### config.mk
export PLATFORM = ihp-sg13g2
export DESIGN_NAME = regs_multi
export DESIGN_NICKNAME = d
export VERILOG_FILES = /design/src/rtl/regs_pkg.sv /design/src/rtl/regs_port_bank.sv /design/src/rtl/regs_multi.sv
export SDC_FILE = /design/constraint.sdc
export NUM_CORES = 1
export LEC_CHECK = 0
export ABC_AREA = 1
export BUFFER_PORTS_ARGS = -buffer_cell sg13g2_buf_2
export CAP_MARGIN = 20
export CORE_ASPECT_RATIO = 1.1
export CORE_MARGIN = 20
export CORE_UTILIZATION = 49
export DETAILED_ROUTE_END_ITERATION = 6
export GPL_ROUTABILITY_DRIVEN = 0
export HOLD_SLACK_MARGIN = 0.1
export PLACE_DENSITY = 0.89
export SLEW_MARGIN = 30
export SYNTH_ARGS = -nofsm -noshare
export SYNTH_HDL_FRONTEND = slang
export SYNTH_SLANG_ARGS = --single-unit
### constraint.sdc
create_clock -name clk -period 1.3 [get_ports clk]
set_clock_uncertainty 0.15 [all_clocks]
set_input_delay 0.065 -clock clk [delete_from_list [all_inputs] [get_ports clk]]
set_output_delay 0.065 -clock clk [all_outputs]
set_load 0.03 [all_outputs]
### src/rtl/regs_pkg.sv
// Shared definitions for the multi-port register block: handshake states,
// register offsets within a port bank, field positions and the INT_STATUS address.
package regs_pkg;

    typedef enum logic [1:0] {
        ST_IDLE,
        ST_ACK,
        ST_WAIT_LOW
    } hs_state_t;

    // Each port owns two consecutive addresses: CTRL then STATUS
    localparam int unsigned REGS_PER_PORT = 2;
    localparam int unsigned CTRL_OFFSET   = 0;
    localparam int unsigned STATUS_OFFSET = 1;

    // CTRL fields
    localparam int unsigned CTRL_EN_BIT = 0;
    localparam int unsigned CTRL_ID_LSB = 1;

    // STATUS fields
    localparam int unsigned ST_ERR_BIT  = 0;
    localparam int unsigned ST_IDLE_BIT = 1;
    localparam int unsigned ST_IEN_BIT  = 2;

    // INT_STATUS sits directly after the last port bank
    function automatic int unsigned int_status_addr(input int unsigned num_ports);
        return REGS_PER_PORT * num_ports;
    endfunction

endpackage

### src/rtl/regs_port_bank.sv
// One port's CTRL/STATUS register pair: enable, port_id, sticky error with
// write-1-to-clear, interrupt enable, and the read-data view of both registers.
module regs_port_bank
    import regs_pkg::*;
#(
    parameter int                   PORT_ID_W = 4,
    parameter logic [PORT_ID_W-1:0] RESET_ID  = '0
) (
    input  logic                 clk,
    input  logic                 reset,
    input  logic                 ctrl_we,
    input  logic                 status_we,
    input  logic [PORT_ID_W:0]   ctrl_wdata,
    input  logic [2:0]           status_wdata,
    input  logic                 err_evt,
    input  logic                 idle,
    output logic                 enable,
    output logic [PORT_ID_W-1:0] port_id,
    output logic                 err_sticky,
    output logic                 err_int_en,
    output logic [31:0]          ctrl_rd,
    output logic [31:0]          status_rd
);

    // CTRL register: enable and port_id
    always_ff @(posedge clk) begin
        if (reset) begin
            enable  <= 1'b0;
            port_id <= RESET_ID;
        end else if (ctrl_we) begin
            enable  <= ctrl_wdata[CTRL_EN_BIT];
            port_id <= ctrl_wdata[CTRL_ID_LSB +: PORT_ID_W];
        end
    end

    // STATUS register: sticky error (a new event beats a W1C clear) and interrupt enable
    always_ff @(posedge clk) begin
        if (reset) begin
            err_sticky <= 1'b0;
            err_int_en <= 1'b0;
        end else begin
            if (err_evt) begin
                err_sticky <= 1'b1;
            end else if (status_we && status_wdata[ST_ERR_BIT]) begin
                err_sticky <= 1'b0;
            end
            if (status_we) begin
                err_int_en <= status_wdata[ST_IEN_BIT];
            end
        end
    end

    // Read views; reserved bits read as zero, idle is the live input
    always_comb begin
        ctrl_rd                             = '0;
        ctrl_rd[CTRL_EN_BIT]                = enable;
        ctrl_rd[CTRL_ID_LSB +: PORT_ID_W]   = port_id;
        status_rd                           = '0;
        status_rd[ST_ERR_BIT]               = err_sticky;
        status_rd[ST_IDLE_BIT]              = idle;
        status_rd[ST_IEN_BIT]               = err_int_en;
    end

endmodule

### src/rtl/regs_multi.sv
// Multi-port control/status register block on a req/ack register bus.
// Holds the handshake FSM, address decode, global read mux and irq summary;
// per-port storage lives in regs_port_bank.
module regs_multi
    import regs_pkg::*;
#(
    parameter int NUM_PORTS          = 4,
    parameter int ADDR_SIZE_P        = 4,
    parameter int PORT_ID_W          = 4,
    parameter int RESET_PORT_ID_BASE = 0
) (
    input  logic                           clk,
    input  logic                           reset,
    input  logic [ADDR_SIZE_P-1:0]         addr,
    input  logic                           rd_wr,
    input  logic                           req,
    input  logic [31:0]                    write_val,
    output logic [31:0]                    read_val,
    output logic                           ack,
    output logic                           resp_err,
    input  logic [NUM_PORTS-1:0]           cfg_ctrl_err,
    input  logic [NUM_PORTS-1:0]           cfg_ctrl_idle,
    output logic [NUM_PORTS-1:0]           cfg_port_enable,
    output logic [NUM_PORTS*PORT_ID_W-1:0] cfg_port_id,
    output logic                           irq
);

    localparam logic [ADDR_SIZE_P-1:0] INT_ADDR = ADDR_SIZE_P'(int_status_addr(NUM_PORTS));

    hs_state_t              state;
    logic                   wr_go;
    logic                   mapped;
    logic [31:0]            rd_mux;
    logic [NUM_PORTS-1:0]   ctrl_we;
    logic [NUM_PORTS-1:0]   status_we;
    logic [NUM_PORTS-1:0]   err_sticky;
    logic [NUM_PORTS-1:0]   err_int_en;
    logic [NUM_PORTS-1:0]   int_bits;
    logic [31:0]            ctrl_rd   [NUM_PORTS];
    logic [31:0]            status_rd [NUM_PORTS];
    logic                   unused_wdata;

    assign unused_wdata = ^write_val[31:PORT_ID_W+1];

    // The write commits on the same edge that enters ACK, so no request capture registers are needed
    assign wr_go = (state == ST_IDLE) && req && !rd_wr;

    for (genvar p = 0; p < NUM_PORTS; p++) begin : g_port
        localparam logic [PORT_ID_W-1:0] RID = PORT_ID_W'(RESET_PORT_ID_BASE + p);

        regs_port_bank #(
            .PORT_ID_W (PORT_ID_W),
            .RESET_ID  (RID)
        ) u_bank (
            .clk          (clk),
            .reset        (reset),
            .ctrl_we      (ctrl_we[p]),
            .status_we    (status_we[p]),
            .ctrl_wdata   (write_val[PORT_ID_W:0]),
            .status_wdata (write_val[2:0]),
            .err_evt      (cfg_ctrl_err[p]),
            .idle         (cfg_ctrl_idle[p]),
            .enable       (cfg_port_enable[p]),
            .port_id      (cfg_port_id[p*PORT_ID_W +: PORT_ID_W]),
            .err_sticky   (err_sticky[p]),
            .err_int_en   (err_int_en[p]),
            .ctrl_rd      (ctrl_rd[p]),
            .status_rd    (status_rd[p])
        );
    end

    assign int_bits = err_sticky & err_int_en;
    assign irq      = |int_bits;

    // Address decode: per-port write strobes, read data and mapped flag
    always_comb begin
        ctrl_we   = '0;
        status_we = '0;
        rd_mux    = '0;
        mapped    = 1'b0;
        for (int unsigned i = 0; i < NUM_PORTS; i++) begin
            if (addr == ADDR_SIZE_P'(REGS_PER_PORT*i + CTRL_OFFSET)) begin
                ctrl_we[i] = wr_go;
                rd_mux     = ctrl_rd[i];
                mapped     = 1'b1;
            end
            if (addr == ADDR_SIZE_P'(REGS_PER_PORT*i + STATUS_OFFSET)) begin
                status_we[i] = wr_go;
                rd_mux       = status_rd[i];
                mapped       = 1'b1;
            end
        end
        if (addr == INT_ADDR) begin
            rd_mux[NUM_PORTS-1:0] = int_bits;
            mapped                = 1'b1;
        end
    end

    // Handshake FSM with registered ack/resp_err/read_val; read_val only updates on reads
    always_ff @(posedge clk) begin
        if (reset) begin
            state    <= ST_IDLE;
            ack      <= 1'b0;
            resp_err <= 1'b0;
            read_val <= '0;
        end else begin
            case (state)
                ST_IDLE: begin
                    if (req) begin
                        state    <= ST_ACK;
                        ack      <= 1'b1;
                        resp_err <= ~mapped;
                        if (rd_wr) begin
                            read_val <= rd_mux;
                        end
                    end
                end
                ST_ACK: begin
                    ack   <= 1'b0;
                    state <= req ? ST_WAIT_LOW : ST_IDLE;
                end
                ST_WAIT_LOW: begin
                    if (!req) begin
                        state <= ST_IDLE;
                    end
                end
                default: begin
                    state <= ST_IDLE;
                    ack   <= 1'b0;
                end
            endcase
        end
    end

endmodule
==> results.toml <==
[detailed_routing]
avgRoutedWirePerCell_um = 21.4
dr_wl_metal4_um = 196
finalWirelength_mm = 8.96
via_per_inst = 5.13
metal3_length_mm = 4.00
vias = 2144
drt_iter0_drc = 144
first_pass_iters = 4
wl_metal2_mm = 4.76
ant_nets = 0
drc_errors = 0

[place]
post-place-ws_ns = 0.0932
post_dp_cell_area_mm2 = 0.00460
dpl.cell_count = 378
port_buffers = 48
dp_hpwl_mm = 6.96

[critical_path]
cpMaxStageDelayCell = "dlygate4sd3_1"
endpoint_kind = "register"
crit_family = "buffers and inverters"
cp.arrival_ns = 1.21
critPathKind = "in2reg"
worstPathMaxFanout = 5
crit_buf_inv = 3
cpPeakStageDelay_ns = 0.37
critPathLaunchType = "input port"
cpMostUsedCell = "buf_2"
cp_cell_sequence = "dlygate4sd3_1 -> buf_2 -> nor2_2 -> nor2b_2 -> nand2_2 -> buf_2 -> o21ai_1 -> a21oi_1"
cp_data_required_time_ns = 1.26

[timing]
slew_violations = 0
hold_violations = 0
worst_slew_pin_slew_ns = 0.198
hold_slack_ns = 0.152
post-route-min-period_ns = 1.26
finalWorstSetupSlack_ns = 0.0440
timing.fmax_ghz = 0.796
finalSetupViolCount = 0
drv_fanout = 0
tns_ns = 0
final.period_utilization = 0.966
maxSlewHeadroom = 0.921

[clock_tree]
clock_latency_ns = 0.22
clockRootBuffer = "buf_4"
clk_path_buf_depth = 2
numClockSinks = 37
path_clk_slew_ns = 0.04
htreeDepth = 3
cts_tree = "done"
numCtsBuffers = 9

[status]
status = "finished, final reports clean"

[final_layout]
instances_no_fill = 418
final_common_cell = "buf_2"
post-route-util = 0.710
area_growth_pct = 35.0
final_area_mm2 = 0.00522
drive_gt1_frac = 0.199
nNetsFinal = 465
antenna_cells = 0
layout_common_cells = "buf_2 (50), nand2_1 (40), dfrbpq_1 (37), tiehi (37)"

[floorplan]
num_rows = 23
core-area_mm2 = 0.00734
tapCellCount = 0
die_h_um = 133
fp.dieW_um = 125
pin_count = 103
die_area_mm2 = 0.0166
start_util = 0.526

[grt]
grtUsageTotal = 0.0758
grt_max_degree = 9
grt_pass1_vias = 2229
grt_first_pass_wirelength_mm = 14.0
antenna_found_initial = 0
overflow = 0

[power]
finalPower_mw = 2.39
powerDensity_mw_per_mm2 = 458
leakage_nw = 167
irDropWorstVdd_uv = 7760

[logic_synthesis]
synth-seq-cells = 37
netlist_area_mm2 = 0.00386
synth_comb_area_leader = "simple AND/OR/NAND/NOR gates"
synth_cell_types = 23
synth_cells = 289
yosys.area_share.xor_xnor = 0
synth_compound_area_frac = 0.145
synthMuxAreaShare = 0
seq_area_frac_synth = 0.469
postSynthAreaPerCell_um2 = 13.4
synth_simple_gate_area_frac = 0.264
yosys_warnings = 1

[flow_run]
cap_viol_max_count = 0

[hold_path]
hold_class = "reg2reg"
[worst reg2reg max path: cells and delay by family, from the launching register on]
kind / cells / stage delay [ns]
compound gates: 2 / 0.13
buf+inv: 1 / 0.13
simple gates: 4 / 0.45
flops: 1 / 0.21
[timing repair]
action	in CTS	in global routing
setup buffers	0	1
endpoints found under the setup margin	0	8
hold endpoints to repair	37	0
hold buffers	27	0
resized for setup	0	6
[cell type report]
type                       instances  area [um2]
inverter                          34         189
sequential                        37        1810
multi-input combinational        181        1590
timing repair buffer              90        1020
clock inverter                     3        16.3
tie                               64         464
clock buffer                       9         131
fill                             341        2130
[sequential cells by signal (all words and copies together) (netlist names)]
name / cells
resp_err: 1
read_val: 5
state: 2
g_port.u_bank.err_sticky: 4
ack: 1
g_port.u_bank.enable: 4
g_port.u_bank.port_id: 16
g_port.u_bank.err_int_en: 4
[per-layer routing]
layer,up-vias,global-route usage,part of all wire
Metal3,53,0.119,0.45
Metal2,967,0.194,0.53
Metal1,1124,-,-
Metal4,0,0,0.022
Metal5,-,0,0
[synthesized netlist by cell type]
| cell | count | area share |
|---|---|---|
| nand2_1 | 40 | 0.075 |
| dfrbpq_1 | 37 | 0.47 |
| a21oi_1 | 35 | 0.082 |
| buf_1 | 34 | 0.064 |
| inv_1 | 32 | 0.045 |
| nand3_1 | 25 | 0.059 |
| o21ai_1 | 24 | 0.056 |
| nor2_1 | 19 | 0.036 |
| nor2b_1 | 11 | 0.026 |
| nor2_2 | 8 | 0.023 |
| nand2_2 | 6 | 0.017 |
| nor3_1 | 4 | 0.0094 |
| and2_1 | 2 | 0.0047 |
| inv_2 | 2 | 0.0038 |
| nand2b_1 | 2 | 0.0047 |
| a21o_1 | 1 | 0.0033 |
| a22oi_1 | 1 | 0.0028 |
| buf_8 | 1 | 0.0061 |
| nand2b_2 | 1 | 0.0038 |
| nand4_1 | 1 | 0.0028 |
| nor2b_2 | 1 | 0.0033 |
| tiehi | 1 | 0.0019 |
| tielo | 1 | 0.0019 |
[logic make-up (layout without fill, tap and decap cells)]
kind of cell	count (synthesis)	after routing
simple gates	120	120
flops	37	37
compound gates	61	61
buf+inv	69	136
other cells	2	64
[power breakdown]
part	switching (mW)	internal, mW
clock network	0.258	0.260
registers	0.0150	1.56
logic	0.185	0.111
total	0.459	1.93
[path summary, 6_finish.rpt]
path                                       startpoint                                       end  slack, ns  depth (start not counted)
max                                           addr[0]  g_port[2].u_bank.port_id[0]$_SDFFE_PP0P_       0.04                          8
min          g_port[3].u_bank.port_id[3]$_SDFFE_PP0P_  g_port[3].u_bank.port_id[3]$_SDFFE_PP0P_       0.15                          2
max reg2reg                     state[0]$_SDFFE_PP0P_  g_port[2].u_bank.port_id[0]$_SDFFE_PP0P_       0.10                          7
min reg2reg  g_port[3].u_bank.port_id[3]$_SDFFE_PP0P_  g_port[3].u_bank.port_id[3]$_SDFFE_PP0P_       0.15                          2
Note: power is estimated with default switching activity, not from simulation.
